<file path="config.mk">
export PLATFORM = asap7
export DESIGN_NAME = pipeline_hazard_sequencer_flat
export DESIGN_NICKNAME = d
export VERILOG_FILES = /design/src/rtl/pipeline_hazard_sequencer_if.sv /design/src/rtl/pipeline_hazard_sequencer.sv /design/src/flat_wrapper.sv
export SDC_FILE = /design/constraint.sdc
export NUM_CORES = 1
export LEC_CHECK = 0
export ABC_AREA = 1
export BUFFER_PORTS_ARGS = -buffer_cell BUFx4_ASAP7_75t_R
export CORE_AREA = 1.2 1.2 9.7 9.9
export CORNER = WC
export DETAILED_ROUTE_END_ITERATION = 8
export DIE_AREA = 0 0 10.9 11.1
export PLACE_DENSITY = 0.79
export SLEW_MARGIN = 10
export SYNTH_ARGS = -nofsm -noshare
export SYNTH_HDL_FRONTEND = slang
export SYNTH_SLANG_ARGS = --single-unit
</file>
<file path="constraint.sdc">
# times in ps, capacitances in fF
create_clock -name clk -period 1325 [get_ports clk]
set_clock_uncertainty 20 [all_clocks]
set_input_delay 265 -clock clk [delete_from_list [all_inputs] [get_ports clk]]
set_output_delay 265 -clock clk [all_outputs]
set_load 2 [all_outputs]
</file>
<file path="src/rtl/pipeline_hazard_sequencer_if.sv">
// Hazard sequencer connection bundle: Decode/Execute hazard inputs and the
// stall/flush/redirect controls plus performance counters going back to the core.
interface pipeline_hazard_sequencer_if #(
    parameter int REG_AW = 3,
    parameter int CNT_W  = 16
);
    logic [REG_AW-1:0] rs1_d;
    logic [REG_AW-1:0] rs2_d;
    logic [REG_AW-1:0] rd_e;
    logic              mem_read_e;
    logic              branch_d;
    logic              for_d;
    logic              jump_d;
    logic              br_resolved_e;
    logic              br_taken_e;
    logic              stall_f;
    logic              stall_d;
    logic              flush_d;
    logic              flush_e;
    logic              pc_redirect;
    logic              busy;
    logic              err_timeout;
    logic [CNT_W-1:0]  stall_cnt;
    logic [CNT_W-1:0]  flush_cnt;

    modport master (
        output rs1_d, rs2_d, rd_e, mem_read_e, branch_d, for_d, jump_d,
               br_resolved_e, br_taken_e,
        input  stall_f, stall_d, flush_d, flush_e, pc_redirect, busy,
               err_timeout, stall_cnt, flush_cnt
    );

    modport slave (
        input  rs1_d, rs2_d, rd_e, mem_read_e, branch_d, for_d, jump_d,
               br_resolved_e, br_taken_e,
        output stall_f, stall_d, flush_d, flush_e, pc_redirect, busy,
               err_timeout, stall_cnt, flush_cnt
    );
endinterface

</file>
<file path="src/rtl/pipeline_hazard_sequencer.sv">
// Load-use stall and branch/loop resolution sequencer for the 5-stage core,
// with Mealy stall/flush controls and saturating performance counters.
module pipeline_hazard_sequencer #(
    parameter int REG_AW   = 3,
    parameter int LOAD_LAT = 1,
    parameter int MAX_WAIT = 4,
    parameter int CNT_W    = 16
) (
    input  logic                       clk,
    input  logic                       rst_n,
    pipeline_hazard_sequencer_if.slave hz
);
    localparam int LD_W = (LOAD_LAT > 1) ? $clog2(LOAD_LAT + 1) : 1;
    localparam int WT_W = $clog2(MAX_WAIT + 1);

    typedef enum logic [1:0] {RUN, LD_STALL, BR_WAIT} state_t;

    state_t            state_reg, state_next;
    logic [LD_W-1:0]   ld_cnt_reg, ld_cnt_next;
    logic [WT_W-1:0]   wait_cnt_reg, wait_cnt_next;
    logic              err_reg, err_next;
    logic [CNT_W-1:0]  stall_cnt_reg, stall_cnt_next;
    logic [CNT_W-1:0]  flush_cnt_reg, flush_cnt_next;
    logic              lu;
    logic              sf, sd, fd, fe, pr;
    logic              sf_g, sd_g, fd_g, fe_g, pr_g;

    // r0 is hard-wired zero, so a load targeting it never creates a dependency
    assign lu = hz.mem_read_e && (hz.rd_e != '0) &&
                ((hz.rd_e == hz.rs1_d) || (hz.rd_e == hz.rs2_d));

    always_ff @(posedge clk or negedge rst_n) begin
        if (!rst_n) begin
            state_reg     <= RUN;
            ld_cnt_reg    <= '0;
            wait_cnt_reg  <= '0;
            err_reg       <= 1'b0;
            stall_cnt_reg <= '0;
            flush_cnt_reg <= '0;
        end else begin
            state_reg     <= state_next;
            ld_cnt_reg    <= ld_cnt_next;
            wait_cnt_reg  <= wait_cnt_next;
            err_reg       <= err_next;
            stall_cnt_reg <= stall_cnt_next;
            flush_cnt_reg <= flush_cnt_next;
        end
    end

    always_comb begin
        state_next    = state_reg;
        ld_cnt_next   = ld_cnt_reg;
        wait_cnt_next = wait_cnt_reg;
        err_next      = err_reg;
        sf            = 1'b0;
        sd            = 1'b0;
        fd            = 1'b0;
        fe            = 1'b0;
        pr            = 1'b0;
        case (state_reg)
            RUN: begin
                if (lu) begin
                    sf = 1'b1;
                    sd = 1'b1;
                    fe = 1'b1;
                    if (LOAD_LAT > 1) begin
                        state_next  = LD_STALL;
                        ld_cnt_next = LD_W'(LOAD_LAT - 1);
                    end
                end else if (hz.branch_d || hz.for_d) begin
                    sf            = 1'b1;
                    fd            = 1'b1;
                    state_next    = BR_WAIT;
                    wait_cnt_next = '0;
                end else if (hz.jump_d) begin
                    pr = 1'b1;
                    fd = 1'b1;
                end
            end
            LD_STALL: begin
                sf          = 1'b1;
                sd          = 1'b1;
                fe          = 1'b1;
                ld_cnt_next = ld_cnt_reg - LD_W'(1);
                if (ld_cnt_reg == LD_W'(1)) begin
                    state_next = RUN;
                end
            end
            BR_WAIT: begin
                if (hz.br_resolved_e) begin
                    pr         = hz.br_taken_e;
                    state_next = RUN;
                end else begin
                    sf = 1'b1;
                    fd = 1'b1;
                    // this is the MAX_WAIT-th unresolved cycle: give up and flag it
                    if (wait_cnt_reg == WT_W'(MAX_WAIT - 1)) begin
                        err_next   = 1'b1;
                        state_next = RUN;
                    end else begin
                        wait_cnt_next = wait_cnt_reg + WT_W'(1);
                    end
                end
            end
            default: state_next = RUN;
        endcase
    end

    // Outputs are forced low while reset is asserted, even though they are Mealy
    assign sf_g = rst_n & sf;
    assign sd_g = rst_n & sd;
    assign fd_g = rst_n & fd;
    assign fe_g = rst_n & fe;
    assign pr_g = rst_n & pr;

    always_comb begin
        stall_cnt_next = stall_cnt_reg;
        flush_cnt_next = flush_cnt_reg;
        if (sf_g && (stall_cnt_reg != '1)) begin
            stall_cnt_next = stall_cnt_reg + CNT_W'(1);
        end
        if ((fd_g || fe_g) && (flush_cnt_reg != '1)) begin
            flush_cnt_next = flush_cnt_reg + CNT_W'(1);
        end
    end

    assign hz.stall_f     = sf_g;
    assign hz.stall_d     = sd_g;
    assign hz.flush_d     = fd_g;
    assign hz.flush_e     = fe_g;
    assign hz.pc_redirect = pr_g;
    assign hz.busy        = rst_n & (state_reg != RUN);
    assign hz.err_timeout = rst_n & err_reg;
    assign hz.stall_cnt   = stall_cnt_reg;
    assign hz.flush_cnt   = flush_cnt_reg;
endmodule

</file>
<file path="src/flat_wrapper.sv">
// flat-port wrapper written by rule: the top's interface ports become plain ports
module pipeline_hazard_sequencer_flat 
#(
    parameter int REG_AW   = 3,
    parameter int LOAD_LAT = 1,
    parameter int MAX_WAIT = 4,
    parameter int CNT_W    = 16
)
  (clk, rst_n, hz_rs1_d, hz_rs2_d, hz_rd_e, hz_mem_read_e, hz_branch_d, hz_for_d, hz_jump_d, hz_br_resolved_e, hz_br_taken_e, hz_stall_f, hz_stall_d, hz_flush_d, hz_flush_e, hz_pc_redirect, hz_busy, hz_err_timeout, hz_stall_cnt, hz_flush_cnt);
  pipeline_hazard_sequencer_if #(.REG_AW(REG_AW), .CNT_W(CNT_W)) hz_i ();
  input  logic clk;
  input  logic rst_n;
  input wire logic [$bits(hz_i.rs1_d)-1:0] hz_rs1_d;
  input wire logic [$bits(hz_i.rs2_d)-1:0] hz_rs2_d;
  input wire logic [$bits(hz_i.rd_e)-1:0] hz_rd_e;
  input wire logic [$bits(hz_i.mem_read_e)-1:0] hz_mem_read_e;
  input wire logic [$bits(hz_i.branch_d)-1:0] hz_branch_d;
  input wire logic [$bits(hz_i.for_d)-1:0] hz_for_d;
  input wire logic [$bits(hz_i.jump_d)-1:0] hz_jump_d;
  input wire logic [$bits(hz_i.br_resolved_e)-1:0] hz_br_resolved_e;
  input wire logic [$bits(hz_i.br_taken_e)-1:0] hz_br_taken_e;
  output wire logic [$bits(hz_i.stall_f)-1:0] hz_stall_f;
  output wire logic [$bits(hz_i.stall_d)-1:0] hz_stall_d;
  output wire logic [$bits(hz_i.flush_d)-1:0] hz_flush_d;
  output wire logic [$bits(hz_i.flush_e)-1:0] hz_flush_e;
  output wire logic [$bits(hz_i.pc_redirect)-1:0] hz_pc_redirect;
  output wire logic [$bits(hz_i.busy)-1:0] hz_busy;
  output wire logic [$bits(hz_i.err_timeout)-1:0] hz_err_timeout;
  output wire logic [$bits(hz_i.stall_cnt)-1:0] hz_stall_cnt;
  output wire logic [$bits(hz_i.flush_cnt)-1:0] hz_flush_cnt;
  assign hz_i.rs1_d = hz_rs1_d;
  assign hz_i.rs2_d = hz_rs2_d;
  assign hz_i.rd_e = hz_rd_e;
  assign hz_i.mem_read_e = hz_mem_read_e;
  assign hz_i.branch_d = hz_branch_d;
  assign hz_i.for_d = hz_for_d;
  assign hz_i.jump_d = hz_jump_d;
  assign hz_i.br_resolved_e = hz_br_resolved_e;
  assign hz_i.br_taken_e = hz_br_taken_e;
  assign hz_stall_f = hz_i.stall_f;
  assign hz_stall_d = hz_i.stall_d;
  assign hz_flush_d = hz_i.flush_d;
  assign hz_flush_e = hz_i.flush_e;
  assign hz_pc_redirect = hz_i.pc_redirect;
  assign hz_busy = hz_i.busy;
  assign hz_err_timeout = hz_i.err_timeout;
  assign hz_stall_cnt = hz_i.stall_cnt;
  assign hz_flush_cnt = hz_i.flush_cnt;
  pipeline_hazard_sequencer #(.REG_AW(REG_AW), .LOAD_LAT(LOAD_LAT), .MAX_WAIT(MAX_WAIT), .CNT_W(CNT_W)) u_core (.clk(clk), .rst_n(rst_n), .hz(hz_i));
endmodule
</file>
# == Yosys cells after proc, flatten, opt, wreduce, memory -nomap -nowiden ==
# Index checks and enable logic that the tools add are counted.
# word_totals
register_bits,39
latchBits,0
mem_bits_rw,0
mem_bits_ro,0
out_inout_bits,39
elab_cells,69
n_memories,0
# classes
addsub,4
n_mul,0
n_div,0
n_lt_le_gt_ge,0
eq_ne,13
n_shift,0
muxes,25
bitwise_logic,7
n_reduce_logical,14
# ops
op,count
$add A16 B1 Y16 const B,2
$ne A16 B16 Y1 const B,2
$mux W3,4
$mux W1,10
$mux W2,5
$and A1 B1 Y1,6
$eq A3 B3 Y1,2
$ne A2 B2 Y1 const B,3
$pmux W1 S2,3
$pmux W2 S3,1
$pmux W3 S2,1
$reduce_and A5 Y1,1
$logic_and A1 B1 Y1,4
$ne A2 B1 Y1 const B,2
$reduce_and A4 Y1,1
$reduce_bool A2 Y1,2
$add A3 B1 Y3 const B,1
$eq A3 B2 Y1 const B,1
$logic_or A1 B1 Y1,3
$ne A3 B2 Y1 const B,1
$pmux W1 S3,1
$reduce_and A3 Y1,1
$reduce_bool A3 Y1,1
$eq A2 B1 Y1 const B,1
4 further kinds,4

# == Depth between registers and ports, before layout ==
# Gate-level depths: netlist of the first run.
# logic_depth
ltp_word,8
mapped_depth,9
depth_no_buf,9

# == Worst setup path before layout of the first run ==
# Ideal clock, no wire load.
# synth_timing
kind,input-to-output
start,input port hz_rs1_d[1]
end,output port hz_stall_d
arrival_ps,485.0
required_ps,1040.0
setup_slack_ps,555.0
path_stages,6
cell_sequence,XNOR2x2 -> AND3x1 -> OAI21x1 -> NOR2x1 -> AND2x2 -> BUFx2
# synth_between
elab_chain_cells,6
# synth_rtl
element,line_no,text
"start, declared",flat_wrapper.sv:13,input wire logic [$bits(hz_i.rs1_d)-1:0] hz_rs1_d;
$eq A3 B3 Y1,pipeline_hazard_sequencer.sv:30,((hz.rd_e == hz.rs1_d) || (hz.rd_e == hz.rs2_d));
$logic_or A1 B1 Y1,pipeline_hazard_sequencer.sv:30,
$logic_and A1 B1 Y1,pipeline_hazard_sequencer.sv:29,assign lu = hz.mem_read_e && (hz.rd_e != '0) &&
$mux W1,n/a,
$pmux W1 S2,n/a,
$and A1 B1 Y1,n/a,
"end, declared",flat_wrapper.sv:23,output wire logic [$bits(hz_i.stall_d)-1:0] hz_stall_d;
# Every way passes these cells.

# == Final worst setup path of the first run ==
# layout_timing
start,input port rst_n
end,output port hz_flush_d
# layout_between
elab_chain_cells,1
# layout_rtl
element,line_no,text
"start, declared",flat_wrapper.sv:12,input logic rst_n;
$and A1 B1 Y1,pipeline_hazard_sequencer.sv:112,assign fd_g = rst_n & fd;
"end, declared",flat_wrapper.sv:24,output wire logic [$bits(hz_i.flush_d)-1:0] hz_flush_d;
# Every way passes these cells.

==> implementation parameters, run 1 <==
Parameter                              Value

Min path
  Type of the worst min-delay path ... flip-flop to flip-flop
  Hold path cells ... 1
  Hold Path Sink ... u_core.err_reg$_DFFE_PN0P_
  Hold Startpoint ... u_core.err_reg$_DFFE_PN0P_

Synthesis
  Synthesis warning total ... 1
  Syn avg cell area ... 0.144 um^2
  Yosys cell types ... 31
  Synthesized instance count ... 269
  Part of the Yosys area used for sequential elements ... 0.362
  Synthesis-stage register bit count ... 37
  Post-synthesis instance area ... 38.7 um^2

Floorplanning
  Die outline area ... 121 um^2
  Width of the die ... 10.9 um
  Standard cell core area ... 70.5 um^2
  Initial cell density of the core ... 0.549
  Total number of placement rows ... 31
  Number of placed I/O pins ... 56
  Die Y-Extent ... 11.1 um

Drt
  Total via count after detailed routing ... 2510
  Post-DRT Antenna Nets ... 0
  Detailed-routing wirelength on M2 ... 246 um
  Length of the first detailed-routing pass in iterations ... 3
  M3 WL post-DR ... 312 um
  Avg Vias per Cell ... 5.89
  Highest metal layer with signal wires ... M5
  M4 wire length ... 64 um
  Post-Route WL ... 648 um
  Detailed-route DRC error count ... 0
  Wire per inst ... 1.52 um
  Violation count after the first detailed-routing iteration ... 48

Critical path
  Data arrival time of the worst path ... 564 ps
  R2r startpoint ... u_core.hz.flush_cnt[1]$_DFFE_PN0P_
  R2R Path End ... u_core.hz.flush_cnt[14]$_DFFE_PN0P_
  Worst reg2reg path depth ... 8
  Count of buffer and inverter cells on the critical path ... 3
  Maximum fanout along the worst path ... 41
  Worst Path Class, Setup ... input port to output port
  Required time of the critical path ... 1040 ps
  Timing startpoint of the critical path ... rst_n
  Minimum setup slack among reg-to-reg paths ... 768 ps
  Launching element type of the critical path ... input port
  Slowest cell delay on critical path ... 82 ps
  Chain of cells forming the critical path ... BUFx4, INVx1, NOR2x1, OA21x2, OA21x2, BUFx4
  Master of the slowest instance on the critical path ... BUFx4_ASAP7_75t_R
  Category of the worst setup path capture point ... output port
  Top delay family on crit path ... buffers and inverters

Place
  Routability congestion estimate ... 0.548
  Port bufs ... 55
  Detailed Place HPWL ... 510 um
  Post-Place Cells ... 418

Clock tree
  TritonCTS clock tree ... built
  Post-CTS Setup Repair Bufs ... 0
  Count of cells resized by post-cts repair ... 0
  CTS Sinks ... 37
  Maximum clock path buffer count ... 2
  Later-pin clock latency in the skew report ... 79 ps
  Num CTS Buffers ... 5
  Master cell of the clock root buffer ... BUFx2_ASAP7_75t_R
  Clock edge transition at the registers on the reported setup and hold paths ... 51 ps
  Number of H-tree levels ... 2
  Quantity of hold-fixing buffers added after cts ... 0

Timing
  Remaining max-slew budget at the tightest pin ... 0.192
  Pins over their slew limit ... 0
  Transition time at the pin with the least slew margin ... 259 ps
  Fin. Hold Viols ... 0
  Maximum clock frequency ... 1.18 GHz
  Setup Viol. Count Final ... 0
  Fin crit share ... 0.641
  Total Negative Setup Slacks ... 0 ps
  RSZ-0062 raised after global routing ... no
  Min cycle time layout ... 849 ps

Run
  Max capacitance violation total ... 0

Power
  Areal power density over the cells ... 2660 nW/um^2
  Max rail drop VDD ... 773 uV
  LEAKAGE ... 0.563 uW

Final layout
  Area added between synthesis and finish ... 24.1%
  Number of nets in the finished design ... 380
  Antenna diode count ... 0
  Fraction of layout cells with a size suffix above 1 ... 0.376
  Fin cells ... 426

Global routing
  First-pass GRT wire length ... 1120 um
  Largest net degree at the start of global routing ... 42
  Vias in the first global route ... 2470
  Congestion Overflow GR ... 0
  Overall Global Routing Usage ... 0.0697

Run status
  Outcome ... finished clean
[how the worst max path moves through the flow]
stage	to	slack, ps	depth (start not counted)
after floorplan	hz_stall_d	555	6
after global placement	hz_flush_d	478	6
after detailed placement	hz_flush_d	475	6
after CTS	hz_flush_d	475	6
after global routing	hz_flush_d	460	6
final	hz_flush_d	476	6
[kinds of logic after synthesis]
| kind of cell | synth area share |
|---|---|
| buffers and inverters | 0.0746 |
| other | 0.00113 |
| flip-flops | 0.362 |
| XOR/XNOR | 0.145 |
| AND/OR/NAND/NOR | 0.232 |
| AO/OA/AOI/OAI | 0.185 |
[through the flow]
| step | utilization | hold slack, ps | setup slack [ps] | power, uW | instance area (um^2) |
|---|---|---|---|---|---|
| after floorplan | - | 61.2 | 555 | 92.9 | 40.3 |
| after global placement | 0.668 | 66.2 | 478 | 110 | 47.1 |
| after detailed placement | 0.668 | 65.2 | 475 | 111 | 47.1 |
| after CTS | 0.681 | 65.6 | 475 | 129 | 48.0 |
| after global routing | 0.681 | 68.5 | 460 | 133 | 48.0 |
| final | 0.681 | 65.4 | 476 | 128 | 48.0 |
[layout by cell type (no fill, tap or decap), drive strengths merged]
cell type,count
OR3,3
INV,45
DFFASRHQN,37
AOI21,2
TIEHI,37
OA21,6
OR2,1
OAI21,51
NAND2,28
AND2,8
AND3,6
AND4,5
AO21,4
NOR3,3
XOR2,28
BUF,64
XNOR2,7
NAND3,5
NOR2,24
[worst register-to-register path: stages, from the launching register on]
cell and delay (ps):
DFFASRHQNx1_ASAP7_75t_R 127, NOR2x2_ASAP7_75t_R 47, NAND3x2_ASAP7_75t_R 41, NOR3x2_ASAP7_75t_R 43, NAND3x2_ASAP7_75t_R 51, NOR3x2_ASAP7_75t_R 77, NOR2x2_ASAP7_75t_R 49, INVx4_ASAP7_75t_R 48
OAI21x1_ASAP7_75t_R 28
[power breakdown]
group          switching [uW]  total [uW]  internal [uW]
registers                8.40        40.3           31.8
logic                    35.1        69.6           34.1
clock network            8.57        18.0           9.45
[layer usage]
metal | GRT usage | vias up
M1 | - | 993
M2 | 0.144 | 1362
M3 | 0.138 | 126
M4 | 0.0346 | 29
M5 | 0.0234 | 0
M6 | 0 | 0
M7 | 0 | -
[cell usage after synthesis (all sizes together)]
| cell type | instances | area [um^2] |
|---|---|---|
| NAND2 | 28 | 2.68 |
| BUF | 5 | 0.656 |
| TIEHI | 1 | 0.0437 |
| OAI21 | 51 | 5.95 |
| NOR3 | 3 | 0.744 |
| DFFASRHQN | 37 | 14.0 |
| AOI21 | 2 | 0.233 |
| XNOR2 | 7 | 1.12 |
| XOR2 | 28 | 4.49 |
| OR2 | 1 | 0.0875 |
| INV | 45 | 2.23 |
| NOR2 | 24 | 2.33 |
| OA21 | 6 | 0.612 |
| NAND3 | 5 | 1.06 |
| AND4 | 5 | 0.525 |
| OR3 | 3 | 0.262 |
| AO21 | 4 | 0.350 |
| AND3 | 6 | 0.525 |
| AND2 | 8 | 0.758 |
[layout make-up]
class	instances	area [um^2]
Clock buffer	8	0.919
Fill cell	403	22.5
Inverter	45	2.23
Multi-Input combinational cell	181	21.7
Sequential cell	37	14.0
Tap cell	62	1.81
Tie cell	37	1.62
Timing Repair Buffer	56	5.69
(Power assumes the default switching activity.)
==> run 2, diff against run 1 <==
==> constraint.sdc (replaced) <==
# times in ps, capacitances in fF
create_clock -name clk -period 860 [get_ports clk]
set_clock_uncertainty 20 [all_clocks]
set_input_delay 172 -clock clk [delete_from_list [all_inputs] [get_ports clk]]
set_output_delay 172 -clock clk [all_outputs]
set_load 2 [all_outputs]
==> implementation parameters, run 2 (synthesis results as in run 1) <==
Parameter                              Value

Global routing
  First-pass GRT wire length ... 1090 um (-2.5%)
  Congestion Overflow GR ... 0 (unchanged)
  Largest net degree at the start of global routing ... 42 (unchanged)
  Vias in the first global route ... 2360 (-4.5%)
  Overall Global Routing Usage ... 0.0677 (-0.00196)

Final layout
  Area added between synthesis and finish ... 23.5%
  Most common library cell in the layout ignoring fill and taps ... BUFx4_ASAP7_75t_R
  Number of nets in the finished design ... 380 (unchanged)
  Fraction of layout cells with a size suffix above 1 ... 0.376 (unchanged)
  Antenna diode count ... 0 (unchanged)
  Layout Utilization ... 0.678 (-0.00331)
  Most frequent cells in the layout ... 55 x BUFx4_ASAP7_75t_R, 51 x OAI21x1_ASAP7_75t_R, 37 x DFFASRHQNx1_ASAP7_75t_R, 37 x TIEHIx1_ASAP7_75t_R, 35 x INVx1_ASAP7_75t_R

Clock tree
  CTS Sinks ... 37 (unchanged)
  Clock edge transition at the registers on the reported setup and hold paths ... 53 ps (+2 ps)
  Maximum clock path buffer count ... 2 (unchanged)
  Later-pin clock latency in the skew report ... 78 ps (-2 ps)
  Number of H-tree levels ... 2 (unchanged)
  TritonCTS clock tree ... built
  Quantity of hold-fixing buffers added after cts ... 0 (unchanged)
  Count of cells resized by post-cts repair ... 0 (unchanged)
  Num CTS Buffers ... 5 (unchanged)
  Master cell of the clock root buffer ... BUFx2_ASAP7_75t_R
  Post-CTS Setup Repair Bufs ... 0 (unchanged)

Run status
  Outcome ... finished clean

Critical path
  Slowest cell delay on critical path ... 82 ps (about the same)
  Minimum setup slack among reg-to-reg paths ... 286 ps (-482 ps)
  Launching element type of the critical path ... input port
  Top delay family on crit path ... buffers and inverters
  Crit path depth ... 6 (unchanged)
  Worst reg2reg path depth ... 7 (-1)
  Data arrival time of the worst path ... 466 ps (-98 ps)
  Required time of the critical path ... 668 ps (-372 ps)
  Count of buffer and inverter cells on the critical path ... 3 (unchanged)
  Worst Path Class, Setup ... input port to output port
  Maximum fanout along the worst path ... 41 (unchanged)
  Chain of cells forming the critical path ... BUFx4, INVx1, NOR2x1, OA21x2, OA21x2, BUFx4
  Master of the slowest instance on the critical path ... BUFx4_ASAP7_75t_R
  Category of the worst setup path capture point ... output port

Timing
  Pins over their slew limit ... 0 (unchanged)
  Setup WS post-layout ... 202 ps (-274 ps)
  RSZ-0062 raised after global routing ... no
  Fin. Hold Viols ... 0 (unchanged)
  Transition time at the pin with the least slew margin ... 247 ps (-11.4 ps)
  Setup Viol. Count Final ... 0 (unchanged)
  Min cycle time layout ... 658 ps
  Total Negative Setup Slacks ... 0 ps (unchanged)
  Remaining max-slew budget at the tightest pin ... 0.228 (+0.0355)
  Maximum clock frequency ... 1.52 GHz
  Fin crit share ... 0.765

Place
  Port bufs ... 55 (unchanged)
  Routability congestion estimate ... 0.555 (+1.3%)
  Dpl ws ... 199 ps (-276 ps)
  Detailed Place HPWL ... 508 um (-0.33%)

Drt
  Total via count after detailed routing ... 2503 (-0.28%)
  Violation count after the first detailed-routing iteration ... 35 (-27%)
  Detailed-route DRC error count ... 0 (unchanged)
  Post-DRT Antenna Nets ... 0 (unchanged)
  Length of the first detailed-routing pass in iterations ... 2 (-1)
  Avg Vias per Cell ... 5.88 (-0.28%)
  Post-Route WL ... 649 um (+0.15%)
  Wire per inst ... 1.52 um (+0.15%)

Floorplanning
  Die outline area ... 121 um^2 (unchanged)
  Die Y-Extent ... 11.1 um (unchanged)
  Total number of placement rows ... 31 (unchanged)
  Standard cell core area ... 70.5 um^2 (unchanged)
  Width of the die ... 10.9 um (unchanged)
  Initial cell density of the core ... 0.549 (unchanged)
  Number of placed I/O pins ... 56 (unchanged)

Min path
  Hold path cells ... 1 (unchanged)
  Type of the worst min-delay path ... flip-flop to flip-flop

Power
  LEAKAGE ... 0.558 uW (-0.99%)
  Areal power density over the cells ... 4000 nW/um^2 (+50%)
  Max rail drop VDD ... 1190 uV (+54%)

Run
  Max capacitance violation total ... 0 (unchanged)
run 2: cell count changes in the layout (fill, tap and decap cells not counted):
cell                change
BUFx10_ASAP7_75t_R      -1
BUFx2_ASAP7_75t_R       +1
BUFx8_ASAP7_75t_R       -1
INVx3_ASAP7_75t_R       +1
run 2: final timing paths:
check	end	startpoint
worst max-delay path	hz_flush_d	rst_n
worst min-delay path	u_core.err_reg$_DFFE_PN0P_	u_core.err_reg$_DFFE_PN0P_
worst max register to register	u_core.hz.stall_cnt[8]$_DFFE_PN0P_	u_core.hz.stall_cnt[4]$_DFFE_PN0P_
worst min register to register	u_core.err_reg$_DFFE_PN0P_	u_core.err_reg$_DFFE_PN0P_
max in group asynchronous	u_core.hz.stall_cnt[8]$_DFFE_PN0P_	rst_n
min in group asynchronous	u_core.hz.flush_cnt[15]$_DFFE_PN0P_	rst_n
run 2: where the power goes:
part	switching, uW	internal, uW
Sequential	12.9	49.0
Combinational	54.2	52.4
Clock	13.1	8.98
Total	80.2	110
run 2: through the flow:
| stage | cells | hold WS, ps | area [um^2] | power [uW] |
|---|---|---|---|---|
| global placement | 418 | 66.5 | 47.1 | 170 |
| finish | 426 | 65.4 | 47.8 | 191 |
| global route | 426 | 69.3 | 47.8 | 199 |
| detailed placement | 418 | 67.1 | 47.1 | 171 |
| floorplan | 305 | 61.2 | 40.3 | 143 |
| CTS | 426 | 66.2 | 47.8 | 193 |
run 2: layer usage:
layer / GRT usage / vias up / share of wire / wire length, um
M7: 0 / - / 0 / 0
M6: 0 / 0 / 0 / 0
M5: 0.0193 / 0 / 0.031 / 20
M4: 0.0317 / 30 / 0.10 / 66
M3: 0.131 / 118 / 0.48 / 314
M2: 0.149 / 1363 / 0.38 / 248
M1: - / 992 / - / -
run 2: cell type report:
type	count	area, um^2
tap	62	1.81
tie	37	1.62
clock inverter	1	0.0729
sequential	37	14.0
timing repair buffer	56	5.69
inverter	45	2.23
fill	402	22.7
multi-input combinational	181	21.7
clock buffer	7	0.612
==> run 3, diff against run 2 <==
==> constraint.sdc (replaced) <==
# times in ps, capacitances in fF
create_clock -name clk -period 655 [get_ports clk]
set_clock_uncertainty 20 [all_clocks]
set_input_delay 131 -clock clk [delete_from_list [all_inputs] [get_ports clk]]
set_output_delay 131 -clock clk [all_outputs]
set_load 2 [all_outputs]
==> implementation parameters, run 3 (synthesis results as in run 1) <==
Parameter                              Value

Drt
  Detailed-route DRC error count ... 0 (unchanged)
  Avg Vias per Cell ... 5.98 (+1.8%)
  Length of the first detailed-routing pass in iterations ... 2 (unchanged)
  Detailed-routing wirelength on M2 ... 254 um (+2.4%)
  M4 wire length ... 67 um (+1.5%)
  Violation count after the first detailed-routing iteration ... 55 (+57%)
  Wire per inst ... 1.54 um (+0.91%)
  Post-Route WL ... 658 um (+1.4%)
  M3 WL post-DR ... 315 um (+0.32%)
  Total via count after detailed routing ... 2561 (+2.3%)
  Post-DRT Antenna Nets ... 0 (unchanged)

Final layout
  Fraction of layout cells with a size suffix above 1 ... 0.380 (+0.00341)
  Layout Utilization ... 0.683 (+0.00496)
  Area added between synthesis and finish ... 24.4%
  Antenna diode count ... 0 (unchanged)
  Fin cells ... 428 (+0.47%)
  Most frequent cells in the layout ... 55 x BUFx4_ASAP7_75t_R, 51 x OAI21x1_ASAP7_75t_R, 37 x DFFASRHQNx1_ASAP7_75t_R, 37 x TIEHIx1_ASAP7_75t_R, 35 x INVx1_ASAP7_75t_R
  Number of nets in the finished design ... 382 (+0.53%)
  Most common library cell in the layout ignoring fill and taps ... BUFx4_ASAP7_75t_R

Global routing
  Global routing M4 resource utilization ... 0.0346 (+0.00294)
  Overall Global Routing Usage ... 0.0687 (+0.000971)
  First-pass GRT wire length ... 1110 um (+1.3%)
  Vias in the first global route ... 2407 (+2.0%)
  Congestion Overflow GR ... 0 (unchanged)
  M2 Track Usage GR ... 0.151 (+0.00131)
  Global-route layer with the greatest usage ... M2
  GR M3 Demand/Resource ... 0.131 (unchanged)
  Largest net degree at the start of global routing ... 25 (-40%)

Timing
  Pins over their slew limit ... 0 (unchanged)
  Transition time at the pin with the least slew margin ... 236 ps (-10.7 ps)
  Total Negative Setup Slacks ... 0 ps (unchanged)
  Setup Viol. Count Final ... 0 (unchanged)
  Remaining max-slew budget at the tightest pin ... 0.261 (+0.0333)
  Maximum clock frequency ... 1.76 GHz
  Fin crit share ... 0.869
  Min cycle time layout ... 569 ps
  Fin. Hold Viols ... 0 (unchanged)
  RSZ-0062 raised after global routing ... no

Floorplanning
  Number of placed I/O pins ... 56 (unchanged)
  Die Y-Extent ... 11.1 um (unchanged)
  Total number of placement rows ... 31 (unchanged)
  Width of the die ... 10.9 um (unchanged)
  Die outline area ... 121 um^2 (unchanged)
  Standard cell core area ... 70.5 um^2 (unchanged)
  Initial cell density of the core ... 0.549 (unchanged)

Clock tree
  TritonCTS clock tree ... built
  Num CTS Buffers ... 5 (unchanged)
  Maximum clock path buffer count ... 2 (unchanged)
  Clock edge transition at the registers on the reported setup and hold paths ... 55 ps (+2 ps)
  CTS Sinks ... 37 (unchanged)
  Quantity of hold-fixing buffers added after cts ... 0 (unchanged)
  Master cell of the clock root buffer ... BUFx2_ASAP7_75t_R
  Post-CTS Setup Repair Bufs ... 0 (unchanged)
  Number of H-tree levels ... 2 (unchanged)
  Later-pin clock latency in the skew report ... 80 ps (+2 ps)
  Count of cells resized by post-cts repair ... 0 (unchanged)

Min path
  Type of the worst min-delay path ... input port to asynchronous set/reset pin

Critical path
  Chain of cells forming the critical path ... INVx4, AND4x1, AND4x2, NAND2x2, OAI21x1, NAND2x1, NAND2x2
  Slowest cell delay on critical path ... 125 ps (+44 ps)
  Launching element type of the critical path ... flip-flop
  Data arrival time of the worst path ... 598 ps (+132 ps)
  Worst reg2reg path depth ... 7 (unchanged)
  Maximum fanout along the worst path ... 14 (-66%)
  Master of the slowest instance on the critical path ... DFFASRHQNx1_ASAP7_75t_R
  Crit path top cell by count ... NAND2x2_ASAP7_75t_R
  Category of the worst setup path capture point ... flip-flop
  Worst Path Class, Setup ... flip-flop to flip-flop
  Required time of the critical path ... 683 ps (+15 ps)

Run
  Max capacitance violation total ... 0 (unchanged)

Place
  Port bufs ... 55 (unchanged)
  Detailed Place HPWL ... 528 um (+4.0%)
  Post-Place Cells ... 420 (+0.48%)
  Routability congestion estimate ... 0.540 (-2.8%)

Power
  Max rail drop VDD ... 1430 uV (+20%)
  LEAKAGE ... 0.566 uW (+1.5%)
  Areal power density over the cells ... 5330 nW/um^2 (+33%)

Run status
  Outcome ... finished clean
==> run 3: layer usage <==
| metal | part of all wire | up-vias |
|---|---|---|
| M4 | 0.10 | 31 |
| M7 | 0 | - |
| M2 | 0.39 | 1410 |
| M5 | 0.032 | 0 |
| M6 | 0 | 0 |
| M1 | - | 996 |
| M3 | 0.48 | 124 |
==> run 3: power by group <==
group	switching (uW)	internal [uW]	leakage (uW)
logic	71.2	69.0	0.475
clock network	17.3	17.3	0.0141
registers	17.2	64.4	0.0772
total	106	151	0.566
==> run 3: worst paths after layout <==
kind,from,endpoint,slack (ps)
min,rst_n,u_core.hz.flush_cnt[6]$_DFFE_PN0P_,29
max,u_core.hz.stall_cnt[4]$_DFFE_PN0P_,u_core.hz.stall_cnt[8]$_DFFE_PN0P_,86
max reg2reg,u_core.hz.stall_cnt[4]$_DFFE_PN0P_,u_core.hz.stall_cnt[8]$_DFFE_PN0P_,86
min reg2reg,u_core.err_reg$_DFFE_PN0P_,u_core.err_reg$_DFFE_PN0P_,65
max in group asynchronous,rst_n,u_core.hz.stall_cnt[7]$_DFFE_PN0P_,474
min in group clk,u_core.err_reg$_DFFE_PN0P_,u_core.err_reg$_DFFE_PN0P_,65
==> run 3: critical path, delay by kind of cell, from the launching register on <==
family / cells / cell delay, ps
buffers and inverters: 1 / 26
AO/OA/AOI/OAI: 1 / 120
flip-flops: 1 / 125
AND/OR/NAND/NOR: 5 / 243
==> run 3: layout make-up <==
cell class	count	area (um^2)
clock buffer	8	0.846
multi-input combinational	181	21.7
fill	398	22.4
timing repair buffer	58	5.88
tap	62	1.81
tie	37	1.62
inverter	45	2.23
sequential	37	14.0
==> run 3: stage by stage <==
step / hold WS (ps) / total power [uW] / area [um^2] / setup slack, ps
3_3_place_gp: 65.6 / 222 / 47.3 / 88.7
5_1_grt: 21.9 / 267 / 48.1 / 65.7
4_1_cts: 29.1 / 259 / 48.1 / 82.7
2_1_floorplan: 61.2 / 188 / 40.3 / 153
3_5_place_dp: 66.6 / 225 / 47.3 / 86.5
6_report: 28.8 / 257 / 48.1 / 85.5
